File: src/rtl/keylock_pkg.sv
// keylock_pkg: shared definitions for the keypad lock controller.
//   state_e            FSM state encoding; values are visible on state_o
//   DIGIT_W            bits per BCD digit
//   KEY_ENTER_DEF      default ENTER key code
//   KEY_CLR_DEF        default CLEAR key code
//   cnt_width()        width of a counter that holds 0..n
package keylock_pkg;

    localparam int unsigned DIGIT_W = 4;

    localparam logic [DIGIT_W-1:0] KEY_ENTER_DEF = 4'hA;
    localparam logic [DIGIT_W-1:0] KEY_CLR_DEF   = 4'hB;

    typedef enum logic [2:0] {
        ST_LOCKED   = 3'd0,
        ST_OPEN     = 3'd1,
        ST_NEW_CODE = 3'd2,
        ST_CONFIRM  = 3'd3,
        ST_LOCKOUT  = 3'd4
    } state_e;

    function automatic int unsigned cnt_width(input int unsigned n);
        return (n < 1) ? 1 : $clog2(n + 1);
    endfunction

endpackage

File: src/rtl/keylock_entry_buf.sv
// keylock_entry_buf: digit entry shift register with saturating count.
//   clk_i, rst_ni   clock, synchronous active-low reset
//   clr_i           clear buffer and count (wins over push_i)
//   push_i          shift digit_i in at the LSB nibble (ignored when full)
//   target_i        code compared against the buffer
//   buf_o, cnt_o    buffered digits and count
//   full_o          count == N_DIGITS
//   match_o         full and buffer == target_i
module keylock_entry_buf
    import keylock_pkg::*;
#(
    parameter int unsigned N_DIGITS = 6,
    parameter int unsigned CW       = DIGIT_W * N_DIGITS,
    parameter int unsigned NW       = cnt_width(N_DIGITS)
) (
    input  logic               clk_i,
    input  logic               rst_ni,
    input  logic               clr_i,
    input  logic               push_i,
    input  logic [DIGIT_W-1:0] digit_i,
    input  logic [CW-1:0]      target_i,
    output logic [CW-1:0]      buf_o,
    output logic [NW-1:0]      cnt_o,
    output logic               full_o,
    output logic               match_o
);

    logic [CW-1:0] shreg_q, shreg_d;
    logic [NW-1:0] cnt_q, cnt_d;

    assign full_o  = (cnt_q == NW'(N_DIGITS));
    assign match_o = full_o && (shreg_q == target_i);
    assign buf_o   = shreg_q;
    assign cnt_o   = cnt_q;

    always_comb begin
        shreg_d = shreg_q;
        cnt_d   = cnt_q;
        if (clr_i) begin
            shreg_d = '0;
            cnt_d   = '0;
        end else if (push_i && !full_o) begin
            shreg_d = (shreg_q << DIGIT_W) | CW'(digit_i);
            cnt_d   = cnt_q + 1'b1;
        end
    end

    always_ff @(posedge clk_i) begin
        if (!rst_ni) begin
            shreg_q <= '0;
            cnt_q   <= '0;
        end else begin
            shreg_q <= shreg_d;
            cnt_q   <= cnt_d;
        end
    end

endmodule

File: src/rtl/keylock_core_p.sv
// keylock_core_p: keypad lock controller (user code, master reprogramming
// with confirmation, brute-force lockout).
//   hwclk, resetN       clock, synchronous active-low reset
//   key_valid, key      one-cycle key strobe and key code
//   lock_req            level, relocks from OPEN
//   unlocked            state == OPEN
//   ok_pulse/err_pulse  one-cycle result pulses
//   locked_out          state == LOCKOUT
//   state_o             current state encoding
//   digits_entered      digits currently buffered
// Optional: define KEYLOCK_TIMEOUT_EN for the inactivity timeout.
module keylock_core_p
    import keylock_pkg::*;
#(
    parameter int unsigned                N_DIGITS    = 6,
    parameter logic [4*N_DIGITS-1:0]      MASTER_CODE = 24'h555116,
    parameter logic [4*N_DIGITS-1:0]      RESET_UC    = 24'h666666,
    parameter int unsigned                MAX_TRIES   = 3,
    parameter int unsigned                LOCKOUT_CYC = 36000000,
    parameter int unsigned                TIMEOUT_CYC = 120000000,
    parameter logic [3:0]                 KEY_ENTER   = KEY_ENTER_DEF,
    parameter logic [3:0]                 KEY_CLR     = KEY_CLR_DEF
) (
    input  logic                          hwclk,
    input  logic                          resetN,
    input  logic                          key_valid,
    input  logic [3:0]                    key,
    input  logic                          lock_req,
    output logic                          unlocked,
    output logic                          ok_pulse,
    output logic                          err_pulse,
    output logic                          locked_out,
    output logic [2:0]                    state_o,
    output logic [cnt_width(N_DIGITS)-1:0] digits_entered
);

    localparam int unsigned CW = DIGIT_W * N_DIGITS;
    localparam int unsigned NW = cnt_width(N_DIGITS);
    localparam int unsigned FW = cnt_width(MAX_TRIES);
    localparam int unsigned TW = cnt_width(LOCKOUT_CYC);

    state_e        state_q, state_d;
    logic [FW-1:0] fail_q, fail_d;
    logic [TW-1:0] timer_q, timer_d;
    logic [CW-1:0] uc_q, uc_d;
    logic [CW-1:0] pend_q, pend_d;
    logic          ok_q, ok_d;
    logic          err_q, err_d;

    logic          enter, clr_key, is_digit;
    logic          clr_req, buf_clr, buf_push;
    logic [CW-1:0] buf_val, target;
    logic [NW-1:0] buf_cnt;
    logic          buf_full, buf_match, master_hit;

    assign enter    = key_valid && (key == KEY_ENTER);
    assign clr_key  = key_valid && (key == KEY_CLR);
    assign is_digit = key_valid && (key <= 4'd9);

    assign target     = (state_q == ST_CONFIRM) ? pend_q : uc_q;
    assign master_hit = buf_full && (buf_val == MASTER_CODE);

    keylock_entry_buf #(
        .N_DIGITS (N_DIGITS),
        .CW       (CW),
        .NW       (NW)
    ) u_buf (
        .clk_i    (hwclk),
        .rst_ni   (resetN),
        .clr_i    (buf_clr),
        .push_i   (buf_push),
        .digit_i  (key),
        .target_i (target),
        .buf_o    (buf_val),
        .cnt_o    (buf_cnt),
        .full_o   (buf_full),
        .match_o  (buf_match)
    );

`ifdef KEYLOCK_TIMEOUT_EN
    localparam int unsigned OW = cnt_width(TIMEOUT_CYC);
    logic [OW-1:0] to_q, to_d;

    always_ff @(posedge hwclk) begin
        if (!resetN) to_q <= '0;
        else         to_q <= to_d;
    end
`endif

    always_comb begin
        state_d = state_q;
        fail_d  = fail_q;
        timer_d = timer_q;
        uc_d    = uc_q;
        pend_d  = pend_q;
        ok_d    = 1'b0;
        err_d   = 1'b0;
        clr_req = clr_key;

        case (state_q)
            ST_LOCKED: begin
                if (enter) begin
                    clr_req = 1'b1;
                    if (buf_match) begin
                        state_d = ST_OPEN;
                        ok_d    = 1'b1;
                        fail_d  = '0;
                    end else if (master_hit) begin
                        state_d = ST_NEW_CODE;
                        ok_d    = 1'b1;
                        fail_d  = '0;
                    end else begin
                        err_d  = 1'b1;
                        fail_d = fail_q + 1'b1;
                        if (fail_q == FW'(MAX_TRIES - 1)) begin
                            state_d = ST_LOCKOUT;
                            timer_d = TW'(LOCKOUT_CYC - 1);
                        end
                    end
                end
            end
            ST_OPEN: begin
                if (lock_req) begin
                    state_d = ST_LOCKED;
                    ok_d    = 1'b1;
                end else if (enter) begin
                    clr_req = 1'b1;
                    if (buf_match) begin
                        state_d = ST_LOCKED;
                        ok_d    = 1'b1;
                    end else begin
                        err_d = 1'b1;
                    end
                end
            end
            ST_NEW_CODE: begin
                if (enter) begin
                    clr_req = 1'b1;
                    if (buf_full) begin
                        pend_d  = buf_val;
                        state_d = ST_CONFIRM;
                    end else begin
                        err_d   = 1'b1;
                        state_d = ST_LOCKED;
                    end
                end
            end
            ST_CONFIRM: begin
                if (enter) begin
                    clr_req = 1'b1;
                    state_d = ST_LOCKED;
                    if (buf_match) begin
                        uc_d = pend_q;
                        ok_d = 1'b1;
                    end else begin
                        err_d = 1'b1;
                    end
                end
            end
            ST_LOCKOUT: begin
                if (timer_q == '0) begin
                    state_d = ST_LOCKED;
                    fail_d  = '0;
                end else begin
                    timer_d = timer_q - 1'b1;
                end
            end
            default: state_d = ST_LOCKED;
        endcase

`ifdef KEYLOCK_TIMEOUT_EN
        // Idle counter only runs while something is pending; a key always
        // reloads it, so a timeout never coincides with an ENTER.
        to_d = '0;
        if (state_q != ST_LOCKOUT &&
            (buf_cnt != '0 || state_q == ST_NEW_CODE || state_q == ST_CONFIRM)) begin
            if (key_valid) begin
                to_d = '0;
            end else if (to_q == OW'(TIMEOUT_CYC - 1)) begin
                clr_req = 1'b1;
                if (state_q == ST_NEW_CODE || state_q == ST_CONFIRM) begin
                    state_d = ST_LOCKED;
                    err_d   = 1'b1;
                end
            end else begin
                to_d = to_q + 1'b1;
            end
        end
`endif

        // Any state change or lockout holds the buffer clear; a digit
        // arriving in such a cycle is dropped.
        buf_clr  = clr_req || (state_d != state_q) || (state_q == ST_LOCKOUT);
        buf_push = is_digit && !buf_clr;
    end

    always_ff @(posedge hwclk) begin
        if (!resetN) begin
            state_q <= ST_LOCKED;
            fail_q  <= '0;
            timer_q <= '0;
            uc_q    <= RESET_UC;
            pend_q  <= '0;
            ok_q    <= 1'b0;
            err_q   <= 1'b0;
        end else begin
            state_q <= state_d;
            fail_q  <= fail_d;
            timer_q <= timer_d;
            uc_q    <= uc_d;
            pend_q  <= pend_d;
            ok_q    <= ok_d;
            err_q   <= err_d;
        end
    end

    assign unlocked       = (state_q == ST_OPEN);
    assign locked_out     = (state_q == ST_LOCKOUT);
    assign state_o        = state_q;
    assign ok_pulse       = ok_q;
    assign err_pulse      = err_q;
    assign digits_entered = buf_cnt;

endmodule

File: config.mk
export PLATFORM = asap7
export DESIGN_NAME = keylock_core_p
export DESIGN_NICKNAME = d
export VERILOG_FILES = /design/src/rtl/keylock_pkg.sv /design/src/rtl/keylock_entry_buf.sv /design/src/rtl/keylock_core_p.sv
export SDC_FILE = /design/constraint.sdc
export NUM_CORES = 1
export LEC_CHECK = 0
export ABC_AREA = 1
export BUFFER_PORTS_ARGS = -buffer_cell BUFx2_ASAP7_75t_R
export CAP_MARGIN = 10
export CORE_ASPECT_RATIO = 0.7
export CORE_MARGIN = 0.5
export CORE_UTILIZATION = 50
export CORNER = TC
export DETAILED_ROUTE_END_ITERATION = 10
export PLACE_DENSITY = 0.66
export REMOVE_ABC_BUFFERS = 1
export SLEW_MARGIN = 5
export SYNTH_ARGS = -nofsm -noshare
export SYNTH_HDL_FRONTEND = slang
export SYNTH_HIERARCHICAL = 1
export SYNTH_MINIMUM_KEEP_SIZE = 0
export SYNTH_SLANG_ARGS = --single-unit
File: constraint.sdc
# times in ps, capacitances in fF
create_clock -name hwclk -period 1610 [get_ports hwclk]
set_input_delay 241.5 -clock hwclk [delete_from_list [all_inputs] [get_ports hwclk]]
set_output_delay 241.5 -clock hwclk [all_outputs]
set_load 10 [all_outputs]
File: asap7_excerpts/config.mk
# Some lines of asap7/config.mk
# A value set with ?= is a default, which the design's own settings replace.
export DONT_USE_CELLS          = *x1p*_ASAP7* *xp*_ASAP7*
export DONT_USE_CELLS          += SDF* ICG*
export PLACE_DENSITY ?= 0.60
export MIN_ROUTING_LAYER       ?= M2
export MIN_CLK_ROUTING_LAYER   ?= M4
export MAX_ROUTING_LAYER       ?= M7
File: asap7_excerpts/tech.lef
# Some lines of asap7/lef/asap7_tech_1x_201209.lef
LAYER M1
  TYPE ROUTING ;
  DIRECTION VERTICAL ;
  PITCH 0.036 ;
  WIDTH 0.018 ;
END M1
LAYER M2
  TYPE ROUTING ;
  DIRECTION HORIZONTAL ;
  WIDTH 0.018 ;
  PITCH 0.045 0.036 ;
END M2
LAYER M3
  TYPE ROUTING ;
  DIRECTION VERTICAL ;
  PITCH 0.036 ;
  WIDTH 0.018 ;
END M3
LAYER M4
  TYPE ROUTING ;
  DIRECTION HORIZONTAL ;
  PITCH 0.048 ;
  WIDTH 0.024 ;
END M4
LAYER M5
  TYPE ROUTING ;
  DIRECTION VERTICAL ;
  PITCH 0.048 ;
  WIDTH 0.024 ;
END M5
LAYER M6
  TYPE ROUTING ;
  DIRECTION HORIZONTAL ;
  PITCH 0.064 ;
  WIDTH 0.032 ;
END M6
LAYER M7
  TYPE ROUTING ;
  DIRECTION VERTICAL ;
  PITCH 0.064 ;
  WIDTH 0.032 ;
  TYPE ROUTING ;
  DIRECTION VERTICAL ;
END M7
# Some lines of asap7/lef/asap7sc7p5t_28_R_1x_220121a.lef
SITE asap7sc7p5t
  CLASS CORE ;
  SIZE 0.054 BY 0.270 ;
END asap7sc7p5t
File: asap7_excerpts/setRC.tcl
# Some lines of asap7/setRC.tcl
# kohm/um and fF/um, for estimates until the routed wires are extracted.
set_layer_rc -layer M2 -resistance 4.62311E-02 -capacitance 1.84542E-01
set_layer_rc -layer M3 -resistance 3.63251E-02 -capacitance 1.53955E-01
set_layer_rc -layer M4 -resistance 2.03083E-02 -capacitance 1.89434E-01
set_layer_rc -layer M5 -resistance 1.93005E-02 -capacitance 1.71593E-01
set_layer_rc -layer M6 -resistance 1.18619E-02 -capacitance 1.76146E-01
set_layer_rc -layer M7 -resistance 1.25311E-02 -capacitance 1.47030E-01
set_wire_rc -signal -resistance 3.23151E-02 -capacitance 1.73323E-01
set_wire_rc -clock -resistance 5.13971E-02 -capacitance 1.44549E-01
File: asap7_excerpts/cells.lib
/* An excerpt, not the whole library; the values are those that the flow read. Cells: for some kinds
   of gate, the type with the most instances after synthesis. Some cells of the worst setup path
   after synthesis are included. Some of that path's arcs have their delay table, with only the
   index points near the path's slews and loads. Further tables are examples, with their first few
   index points only. Units and nominal conditions, the same in each file, are given once. Other
   cells, attributes and tables are omitted. */
/* asap7/lib/NLDM/asap7sc7p5t_AO_RVT_TT_nldm_211120.lib.gz */
library (asap7sc7p5t_AO_RVT_TT_nldm_211120) {
  delay_model : table_lookup;
  capacitive_load_unit (1,ff);
  leakage_power_unit : "1pW";
  time_unit : "1ps";
  voltage_unit : "1V";
  nom_temperature : 25;
  nom_voltage : 0.7;
  operating_conditions (PVT_0P7V_25C) {
    process : 1;
    temperature : 25;
    voltage : 0.7;
  }
  lu_table_template (delay_template_7x7_x1) {
    variable_1 : input_net_transition;
    variable_2 : total_output_net_capacitance;
  }
  cell (AO21x1_ASAP7_75t_R) {
    area : 0.08748;
    pin (Y) {
      direction : output;
      function : "(A1 * A2) + (B)";
      timing () {
        related_pin : "A2";
        timing_sense : positive_unate;
        timing_type : combinational;
        cell_rise (delay_template_7x7_x1) {
          index_1 ("20, 40, 80");
          index_2 ("0.72, 1.44");
          values ( \
            "21.2231, 24.5057", \
            "25.2341, 28.6033", \
            "30.7877, 34.2057" \
          );
        }
      }
    }
    pin (A1) {
      direction : input;
      capacitance : 0.556025;
    }
    pin (A2) {
      direction : input;
      capacitance : 0.57002;
    }
    pin (B) {
      direction : input;
      capacitance : 0.570737;
    }
  }
}
/* asap7/lib/NLDM/asap7sc7p5t_INVBUF_RVT_TT_nldm_220122.lib.gz */
library (asap7sc7p5t_INVBUF_RVT_TT_nldm_211120) {
  lu_table_template (delay_template_7x7_x1) {
    variable_1 : input_net_transition;
    variable_2 : total_output_net_capacitance;
  }
  cell (BUFx2_ASAP7_75t_R) {
    area : 0.0729;
    pin (Y) {
      direction : output;
      function : "A";
      timing () {
        related_pin : "A";
        timing_sense : positive_unate;
        timing_type : combinational;
        cell_rise (delay_template_7x7_x1) {
          index_1 ("20, 40, 80, 160");
          index_2 ("2.88, 5.76, 11.52");
          values ( \
            "25.515, 31.5351, 43.0399", \
            "31.04, 37.1229, 48.6769", \
            "38.488, 44.615, 56.2311", \
            "48.4698, 54.6971, 66.3408" \
          );
        }
      }
    }
    pin (A) {
      direction : input;
      capacitance : 0.534279;
    }
  }
  cell (INVx1_ASAP7_75t_R) {
    area : 0.04374;
    leakage_power () {
      value : 51.1588;
    }
    pin (Y) {
      direction : output;
      function : "!A";
      timing () {
        related_pin : "A";
        timing_sense : negative_unate;
        timing_type : combinational;
        cell_rise (delay_template_7x7_x1) {
          index_1 ("40, 80, 160");
          index_2 ("11.52, 23.04");
          values ( \
            "62.513, 107.798", \
            "77.9532, 123.03", \
            "106.1, 154.007" \
          );
        }
      }
    }
    pin (A) {
      direction : input;
      capacitance : 0.619928;
    }
  }
}
/* asap7/lib/NLDM/asap7sc7p5t_SEQ_RVT_TT_nldm_220123.lib */
library (asap7sc7p5t_SEQ_RVT_TT_nldm_220123) {
  power_lut_template (passive_power_template_7x1) {
    variable_1 : input_transition_time;
  }
  cell (DFFHQNx1_ASAP7_75t_R) {
    area : 0.2916;
    leakage_power () {
      value : 229.737;
    }
    pin (QN) {
      direction : output;
      function : "IQN";
    }
    pin (CLK) {
      direction : input;
      capacitance : 0.474736;
      internal_power () {
        when : "(!D * !QN)";
        fall_power (passive_power_template_7x1) {
          index_1 ("5, 10");
          values ( \
            "0.573837, 0.570405" \
          );
        }
      }
    }
    pin (D) {
      direction : input;
      capacitance : 0.558822;
    }
    ff (IQN,IQNN) {
      clocked_on : "CLK";
      next_state : "!D";
    }
  }
}
/* asap7/lib/NLDM/asap7sc7p5t_SIMPLE_RVT_TT_nldm_211120.lib.gz */
library (asap7sc7p5t_SIMPLE_RVT_TT_nldm_211120) {
  lu_table_template (delay_template_7x7_x1) {
    variable_1 : input_net_transition;
    variable_2 : total_output_net_capacitance;
  }
  power_lut_template (power_template_7x7_x1) {
    variable_1 : input_transition_time;
    variable_2 : total_output_net_capacitance;
  }
  cell (AND3x1_ASAP7_75t_R) {
    area : 0.08748;
    pin (Y) {
      direction : output;
      function : "(A * B * C)";
      timing () {
        related_pin : "A";
        timing_sense : positive_unate;
        timing_type : combinational;
        cell_rise (delay_template_7x7_x1) {
          index_1 ("80, 160");
          index_2 ("1.44, 2.88");
          values ( \
            "41.366, 47.9587", \
            "50.8046, 57.4809" \
          );
        }
      }
    }
    pin (A) {
      direction : input;
      capacitance : 0.589755;
    }
    pin (B) {
      direction : input;
      capacitance : 0.553015;
    }
    pin (C) {
      direction : input;
      capacitance : 0.55229;
    }
  }
  cell (NAND2x1_ASAP7_75t_R) {
    area : 0.08748;
    leakage_power () {
      value : 91.2355;
    }
    pin (Y) {
      direction : output;
      function : "(!A) + (!B)";
      internal_power () {
        related_pin : "B";
        rise_power (power_template_7x7_x1) {
          index_1 ("5, 10");
          index_2 ("0.72, 1.44, 2.88");
          values ( \
            "0.193895, 0.201608, 0.207855", \
            "0.186267, 0.19231, 0.1993" \
          );
        }
      }
    }
    pin (A) {
      direction : input;
      capacitance : 0.990183;
    }
    pin (B) {
      direction : input;
      capacitance : 0.990331;
    }
  }
  cell (NOR2x1_ASAP7_75t_R) {
    area : 0.08748;
    pin (Y) {
      direction : output;
      function : "(!A * !B)";
      timing () {
        related_pin : "B";
        timing_sense : negative_unate;
        timing_type : combinational;
        cell_rise (delay_template_7x7_x1) {
          index_1 ("5, 10, 20, 40");
          index_2 ("1.44, 2.88");
          values ( \
            "11.1629, 16.8677", \
            "12.7294, 18.3724", \
            "15.8252, 21.623", \
            "20.4139, 27.8606" \
          );
        }
      }
    }
    pin (A) {
      direction : input;
      capacitance : 1.00136;
    }
    pin (B) {
      direction : input;
      capacitance : 1.01718;
    }
  }
}
# Yosys cells after proc, flatten, opt, wreduce, memory -nomap -nowiden
# Index checks and enable logic that the tools add are counted.
dict set report totals {
  register_bits 108
  in_bits 8
  output_inout_bits 10
  wordCells 95
}
dict set report classes {
  add_sub_neg 3
  order_cmp 1
  n_eq_ne 17
  mux 43
  bitwise_logic 2
  reduce_logical 20
}
# operator count
set ops {}
lappend ops {{26-bit 2-to-1 mux} 5}
lappend ops {{26-bit one-hot mux with 2 select lines} 1}
lappend ops {{3-bit 2-to-1 mux} 10}
lappend ops {{26-bit logical NOT} 1}
lappend ops {{26-bit by 1-bit subtractor with 26-bit output (second input constant)} 1}
lappend ops {{24-bit by 23-bit equality test with 1-bit output (second input constant)} 1}
lappend ops {{24-bit equality test} 1}
lappend ops {{24-bit 2-to-1 mux} 1}
lappend ops {{24-bit by 4-bit bitwise OR with 24-bit output} 1}
lappend ops {{1-bit 2-to-1 mux} 16}
lappend ops {{3-bit one-hot mux with 5 select lines} 1}
lappend ops {{2-bit 2-to-1 mux} 5}
lappend ops {{2-bit inequality test (second input constant)} 5}
lappend ops {{3-bit AND reduction} 3}
lappend ops {{4-bit equality test (second input constant)} 2}
lappend ops {{1-bit logical AND} 7}
lappend ops {{3-bit by 2-bit equality test with 1-bit output (second input constant)} 2}
lappend ops {{3-bit equality test (second input constant)} 2}
lappend ops {{6-bit AND reduction} 1}
lappend ops {{4-bit <= comparator (second input constant)} 1}
lappend ops {{1-bit one-hot mux with 4 select lines} 1}
lappend ops {{2-bit one-hot mux with 2 select lines} 1}
lappend ops {{3-bit by 1-bit adder with 3-bit output (second input constant)} 1}
lappend ops {{3-bit by 1-bit equality test with 1-bit output (second input constant)} 1}
lappend ops {{13 further kinds} 15}

# Depth between registers and ports, before layout
dict set report depth {
  depth_word 14
  ltp_mapped 24
  mapped_depth_nobuf 22
}

# Cells and area by module
# The synthesis kept the hierarchy.
# mod n_inst cells_each area_each_um2 seq_area_each_um2
set by_module_without_submodules {}
lappend by_module_without_submodules {keylock_core_p 1 553 66.908 23.620}
lappend by_module_without_submodules {keylock_entry_buf 1 208 24.567 7.873}

# Worst setup path before layout
# No wires, ideal clock.
dict set report synth_path {
  kind {reg2reg}
  startpoint {reg state_q[0], in the netlist state_o[0]}
  endpoint {reg u_buf.shreg_q[2], in the netlist u_buf/buf_o[2]}
  setup_time_ps 20.2
  arrival_ps 614.0
  required_ps 1589.8
  slack_ps 975.8
  stages_incl_launch_ff 24
  n_path_buf 3
  synth_period_minus_slack_ps 634.2
  path_cell_list {DFFHQNx1 -> INVx1 -> AND3x1 -> BUFx2 -> BUFx2 -> AO21x1 -> XNOR2x2 -> NOR2x1 -> NAND2x1 -> NOR2x1 -> NAND2x1 -> NOR2x1 -> INVx1 -> AO21x1 -> AO22x1 -> OAI21x1 -> OAI21x1 -> NOR2x1 -> INVx2 -> NOR2x2 -> INVx4 -> BUFx12f -> NAND2x1 -> AND3x2}
}
dict set report synth_via {
  elab_chain_cells 14
  word_cells_on_any_way 28
  cone_classes {eq/ne (6); mux (13); reduce/logical (9)}
}
# item line_no
set synth_lines {}
lappend synth_lines {{start: declaration} keylock_core_p.sv:42} ;# state_e state_q, state_d;
lappend synth_lines {{start signal: assignment} keylock_core_p.sv:207} ;# state_q <= state_d;
lappend synth_lines {{3-bit by 2-bit equality test with 1-bit output *} keylock_core_p.sv:60} ;# assign target = (state_q == ST_CONFIRM) ? pend_q : uc_q;
lappend synth_lines {{24-bit 2-to-1 mux *} keylock_core_p.sv:60}
lappend synth_lines {{net target[6]} keylock_core_p.sv:52} ;# logic [CW-1:0] buf_val, target;
lappend synth_lines {{24-bit equality test *} keylock_entry_buf.sv:32} ;# assign match_o = full_o && (shreg_q == target_i);
lappend synth_lines {{1-bit logical AND *} keylock_entry_buf.sv:32}
lappend synth_lines {{net buf_match} keylock_core_p.sv:54} ;# logic buf_full, buf_match, master_hit;
lappend synth_lines {{3-bit 2-to-1 mux} keylock_core_p.sv:128} ;# if (buf_match) begin
lappend synth_lines {{3-bit 2-to-1 mux} keylock_core_p.sv:126} ;# end else if (enter) begin
lappend synth_lines {{3-bit 2-to-1 mux} keylock_core_p.sv:123} ;# if (lock_req) begin
lappend synth_lines {{3-bit one-hot mux with 5 select lines *} keylock_core_p.sv:100} ;# case (state_q)
lappend synth_lines {{3-bit inequality test *} keylock_core_p.sv:193} ;# buf_clr = clr_req || (state_d != state_q) || (state_q == ST_LOCKOUT);
lappend synth_lines {{1-bit logical OR * (2 in a row)} keylock_core_p.sv:193}
lappend synth_lines {{net buf_clr} keylock_core_p.sv:51} ;# logic clr_req, buf_clr, buf_push;
lappend synth_lines {{1-bit logical NOT *} keylock_core_p.sv:194} ;# buf_push = is_digit && !buf_clr;
lappend synth_lines {{1-bit logical AND *} keylock_core_p.sv:194}
lappend synth_lines {{net buf_push} keylock_core_p.sv:51}
lappend synth_lines {{1-bit logical AND *} keylock_entry_buf.sv:42} ;# end else if (push_i && !full_o) begin
lappend synth_lines {{end signal: assignment} keylock_entry_buf.sv:53} ;# shreg_q <= shreg_d;
lappend synth_lines {{end: declaration} keylock_entry_buf.sv:28} ;# logic [CW-1:0] shreg_q, shreg_d;
# Mark *: on every way through the listed nets, which the timed path passes. The rest lies on a longest branch.
# A chain may end at the register's enable or synchronous reset.

# Final worst setup path
dict set report layout_path {
  startpoint {reg state_q[0], in the netlist state_o[0]}
  endpoint {reg u_buf.shreg_q[3], in the netlist u_buf/buf_o[3]}
}
# Same word-level chain as after synthesis.

# The excerpt's cells in the synthesized netlist
# cell count area_um2
set synth_cells_by_type {}
lappend synth_cells_by_type {INVx1 116 5.074}
lappend synth_cells_by_type {NAND2x1 113 9.885}
lappend synth_cells_by_type {DFFHQNx1 108 31.493}
lappend synth_cells_by_type {NOR2x1 73 6.386}
lappend synth_cells_by_type {AO21x1 56 4.899}
lappend synth_cells_by_type {BUFx2 27 1.968}
lappend synth_cells_by_type {AND3x1 19 1.662}
lappend synth_cells_by_type {{other types (34)} 249 30.108}
lappend synth_cells_by_type {total 761 91.475}

# Worst setup path after synthesis, arc by arc
# No wires, ideal clock.
dict set report synth_path_start {
  kind {reg2reg}
  launch_clock_arrival_ps 0.0
}
# cell pins edge_in_out input_slew_ps fanout load_fF arc_delay_ps
set synth_arcs {}
lappend synth_arcs {DFFHQNx1 {CLK -> QN} {rise -> fall} 0.0 6 3.76 61.0}
lappend synth_arcs {INVx1 {A -> Y} {fall -> rise} 40.5 4 12.05 64.8}
lappend synth_arcs {AND3x1 {A -> Y} {rise -> rise} 108.3 5 2.65 50.3}
lappend synth_arcs {BUFx2 {A -> Y} {rise -> rise} 30.6 10 9.21 41.4}
lappend synth_arcs {BUFx2 {A -> Y} {rise -> rise} 44.0 10 5.70 37.7}
lappend synth_arcs {AO21x1 {A2 -> Y} {rise -> rise} 29.3 1 0.94 24.1}
lappend synth_arcs {XNOR2x2 {B -> Y} {rise -> fall} 13.3 1 1.00 35.4}
lappend synth_arcs {NOR2x1 {A -> Y} {fall -> rise} 10.8 1 0.99 12.3}
lappend synth_arcs {NAND2x1 {B -> Y} {rise -> fall} 15.3 1 1.00 10.2}
lappend synth_arcs {NOR2x1 {A -> Y} {fall -> rise} 11.7 1 0.99 12.6}
lappend synth_arcs {NAND2x1 {B -> Y} {rise -> fall} 14.2 1 1.01 10.0}
lappend synth_arcs {NOR2x1 {B -> Y} {fall -> rise} 11.5 4 2.27 16.5}
lappend synth_arcs {INVx1 {A -> Y} {rise -> fall} 24.4 3 2.82 19.5}
lappend synth_arcs {AO21x1 {A2 -> Y} {fall -> fall} 23.7 1 0.39 22.9}
lappend synth_arcs {AO22x1 {B1 -> Y} {fall -> fall} 8.0 1 1.25 28.0}
lappend synth_arcs {OAI21x1 {B -> Y} {fall -> rise} 15.2 2 1.48 10.9}
lappend synth_arcs {OAI21x1 {A2 -> Y} {rise -> fall} 22.6 2 2.02 15.7}
lappend synth_arcs {NOR2x1 {B -> Y} {fall -> rise} 21.9 3 2.32 19.9}
lappend synth_arcs {INVx2 {A -> Y} {rise -> fall} 26.7 6 5.16 19.0}
lappend synth_arcs {NOR2x2 {A -> Y} {fall -> rise} 22.4 3 4.74 20.8}
lappend synth_arcs {INVx4 {A -> Y} {rise -> fall} 26.4 7 9.63 18.3}
lappend synth_arcs {BUFx12f {A -> Y} {fall -> fall} 21.7 10 9.90 23.8}
lappend synth_arcs {NAND2x1 {B -> Y} {fall -> rise} 11.4 1 0.59 10.0}
lappend synth_arcs {AND3x2 {A -> Y} {rise -> rise} 21.2 1 0.56 28.8}
dict set report synth_capture {
  arrival_ps 614.0
  required_ps 1589.8
  slack_ps 975.8
}

==> flow_summary_export.csv <==
group,metric,value,unit
sta,timing.hold.ws,51.98,ps
sta,max_clock_freq,1355,MHz
logic_synthesis,synth_top_area_cell,"DFFHQNx1",
floorplanning,dieWidth,17.17,µm
routing,dr_total_vias,5862,
logic_synthesis,synth_compound_area_share,21.93,%
cells_and_area,fin_nets,764,
clock_tree,clockBufferDepth,2,
routing,post_drt_wl_per_cell,1.873,µm
logic_synthesis,synthSimpleGateAreaFrac,29.49,%
clock_tree,numCtsBuffers,9,
critical_path,slowest_stage,"DFFHQNx1",
cells_and_area,drive_above_1_share,21.55,%
floorplanning,core_area,178.1,µm²
logic_synthesis,synth_commonest_cells,"INVx1, NAND2x1, DFFHQNx1",
routing,drtAntennaViolNets,0,
place,gp_congestion,0.5661,
logic_synthesis,yosys_register_bits,108,
critical_path,rrSetupSlack,872,ps
clock_tree,clk_latency,69,ps
clock_tree,holdBufCountCts,0,
logic_synthesis,synthDistinctLibCells,41,
min_path,min_delay_worst_endpoint,"uc_q[10]",
clock_tree,root_buffer,"BUFx4",
critical_path,cp-start-kind,"flop",
clock_tree,postCtsSetupRepairBufs,0,
sta,fin_crit,738.1,ps
sta,clock_skew,5.828,ps
critical_path,timing.critical_path.mode_cell,"NOR2x1",
global_route,grt_pass1_wl,2601,µm
place,hpwl,1133,µm
logic_synthesis,synth_warnings,33,
flow_run,drv_cap,0,
sta,fin_crit_sh,45.85,%
critical_path,crit_path_max_incr_delay,74,ps
sta,setup_ws,871.9,ps
floorplanning,die_area,211.4,µm²
cells_and_area,areaGrowthSynthToFinish,3.108,%
clock_tree,clock_sinks,108,
place,place_ws,884.8,ps
floorplanning,die_h,12.32,µm
sta,hold_viol,0,
critical_path,cp.arrival,795,ps
place,portBuffers,17,
power_and_ir_drop,finalPower,152.8,µW
power_and_ir_drop,p_leak,0.08874,µW
critical_path,r2r-start,"state_o[0]",
logic_synthesis,synth.yosys.seq_area_share,34.43,%
logic_synthesis,synth_fa_ha_area_share,0,%
logic_synthesis,synth_cells,761,
critical_path,cp.required,1667,ps
sta,setup_viol,0,
clock_tree,htreeDepth,3,
cells_and_area,diodes,0,
critical_path,critPathMaxFanout,50,
routing,drc,0,
min_path,min_from,"uc_q[10]",
outcome,status,"complete, no violations",
logic_synthesis,synth_most_common_cell,"INVx1",
critical_path,path_buf_inv,5,
sta,rsz0062_at_grt,"no",
critical_path,crit_cells,23,
floorplanning,start_util,51.35,%
power_and_ir_drop,cellPowerDensity,1620,mW/mm²
logic_synthesis,netlist.area_leader.share,34.43,%
min_path,hold_path.class,"reg -> reg",
critical_path,crit_path_cell_trace,"INVx1 > AND3x1 > BUFx3 > NOR2x1 > AO21x1 > NAND2x1 > OAI21x1 > NOR2x1 > NAND2x1 > NOR2x1 > NAND2x1 > NOR2x1 > INVx1 > AO21x1 > AO22x1 > OAI21x1 > OAI21x1 > NOR2x1 > INVx2 > NOR2x2 > INVx4 > NAND2x1 > AND3x2",
global_route,track_usage,9.495,%
clock_tree,clk_pin_slew,34,ps
routing,via_per_inst,6.954,
logic_synthesis,synth_xor_area_share,4.048,%
logic_synthesis,synth_comb_area_leader,"simple AND/OR/NAND/NOR gates",
routing,wirelength,1579,µm
clock_tree,cts_tree,"built",
critical_path,reg2regPathDepth,23,
cells_and_area,fin_util,52.95,%
sta,slew-limit-headroom,25.90,%
logic_synthesis,synthTopCellsByArea,"DFFHQNx1, NAND2x1, NOR2x1, INVx1, AO21x1",
logic_synthesis,async_reset_ff_share,0,%
sta,slew_violations,0,
floorplanning,num_io_pins,18,
min_path,hold_depth,1,
global_route,grt_max_degree,55,
logic_synthesis,syn_area,91.48,µm²
global_route,grt.overflow.total,0,
routing,drt-pass1-iter-count,4,
sta,tns,0,ps
critical_path,crit_type,"reg -> reg",
logic_synthesis,syn_avg_cell_area,0.1202,µm²
power_and_ir_drop,ir_drop,0.6860,mV
sta,worst_slew_pin_slew,237.1,ps
logic_synthesis,ys.flop_type,"DFFHQNx1",
clock_tree,cts-resized-gates,0,
global_route,grt_pass1_vias,5442,
critical_path,cpLargestDelayFamily,"simple AND/OR/NAND/NOR gates",
routing,drt_iter0_markers,110,
cells_and_area,fillers,911,
floorplanning,rows,41,
critical_path,r2r_end,"u_buf/buf_o[3]",
critical_path,cp-end-kind,"flop",
[sequential cells by signal, summed over array words and instances, names as in the netlist]
signal and cells:
state_o 3, pend_q 24, fail_q 2, err_pulse 1
timer_q 26, ok_pulse 1, u_buf/cnt_o 3, u_buf/buf_o 24
uc_q 24
[worst max-delay path by stage]
stage	from	to	slack [ps]
6_report	state_o[0]	u_buf/buf_o[3]	872
5_1_grt	state_o[0]	u_buf/buf_o[5]	841
4_1_cts	state_o[0]	u_buf/buf_o[17]	882
3_5_place_dp	state_o[0]	u_buf/buf_o[17]	885
3_3_place_gp	state_o[0]	u_buf/buf_o[21]	904
2_1_floorplan	state_o[0]	u_buf/buf_o[14]	809
[stage by stage]
step | std cells | cell area, µm²
after global routing | 843 | 94.32
after global placement | 826 | 91.69
after detailed placement | 827 | 91.90
after CTS | 843 | 94.32
final | 843 | 94.32
after floorplan | 723 | 87.71
[power breakdown]
part	switching [µW]	total, µW	internal [µW]
registers	3.26	84.6	81.4
clock network	28.4	48.7	20.2
logic	11.2	19.5	8.23
total	42.9	153	110
[layout make-up]
class	instances	area [µm²]	share of cell area (%)
Clock buffer	12	1.589	1.685
Tap cell	82	2.391	2.535
Clock inverter	4	0.8311	0.8811
Inverter	122	5.482	5.812
Timing Repair Buffer	22	1.793	1.901
Sequential cell	108	31.49	33.39
Multi-Input combinational cell	493	50.74	53.80
[cells in the final DEF, fill, tap and decap left out, types with 2 or more instances in the layout]
cell,count
NAND2x2,5
INVx1,116
BUFx4f,2
AO21x1,56
OA21x2,17
AOI22x1,2
OR3x1,12
AND3x2,19
OAI21x1,42
DFFHQNx1,108
AOI21x1,40
AND3x1,19
BUFx2,17
INVx2,3
BUFx4,9
NAND2x1,113
OR2x2,3
XNOR2x2,3
BUFx3,4
OA211x2,24
OR4x1,6
CKINVDCx5p33,2
AND2x2,20
NAND3x2,3
NOR2x1,73
INVx3,3
XOR2x2,19
NOR2x2,4
NOR3x2,2
[per-layer routing]
metal / vias up / global-route usage [%] / routed length (µm)
M1: 2404 / - / -
M2: 3201 / 25.80 / 751
M3: 239 / 16.78 / 690
M4: 18 / 2.373 / 121
M5: 0 / 1.613 / 16
M6: 0 / 0 / 0
M7: - / 0 / 0
[logic make-up (layout without fill, tap and decap cells)]
| kind of cell | after synthesis | count (layout) |
|---|---|---|
| compound gates | 186 | 186 |
| xor+xnor | 23 | 23 |
| buf+inv | 160 | 160 |
| flops | 108 | 108 |
| simple gates | 284 | 284 |
No activity file was read; power rests on OpenSTA's default activity.
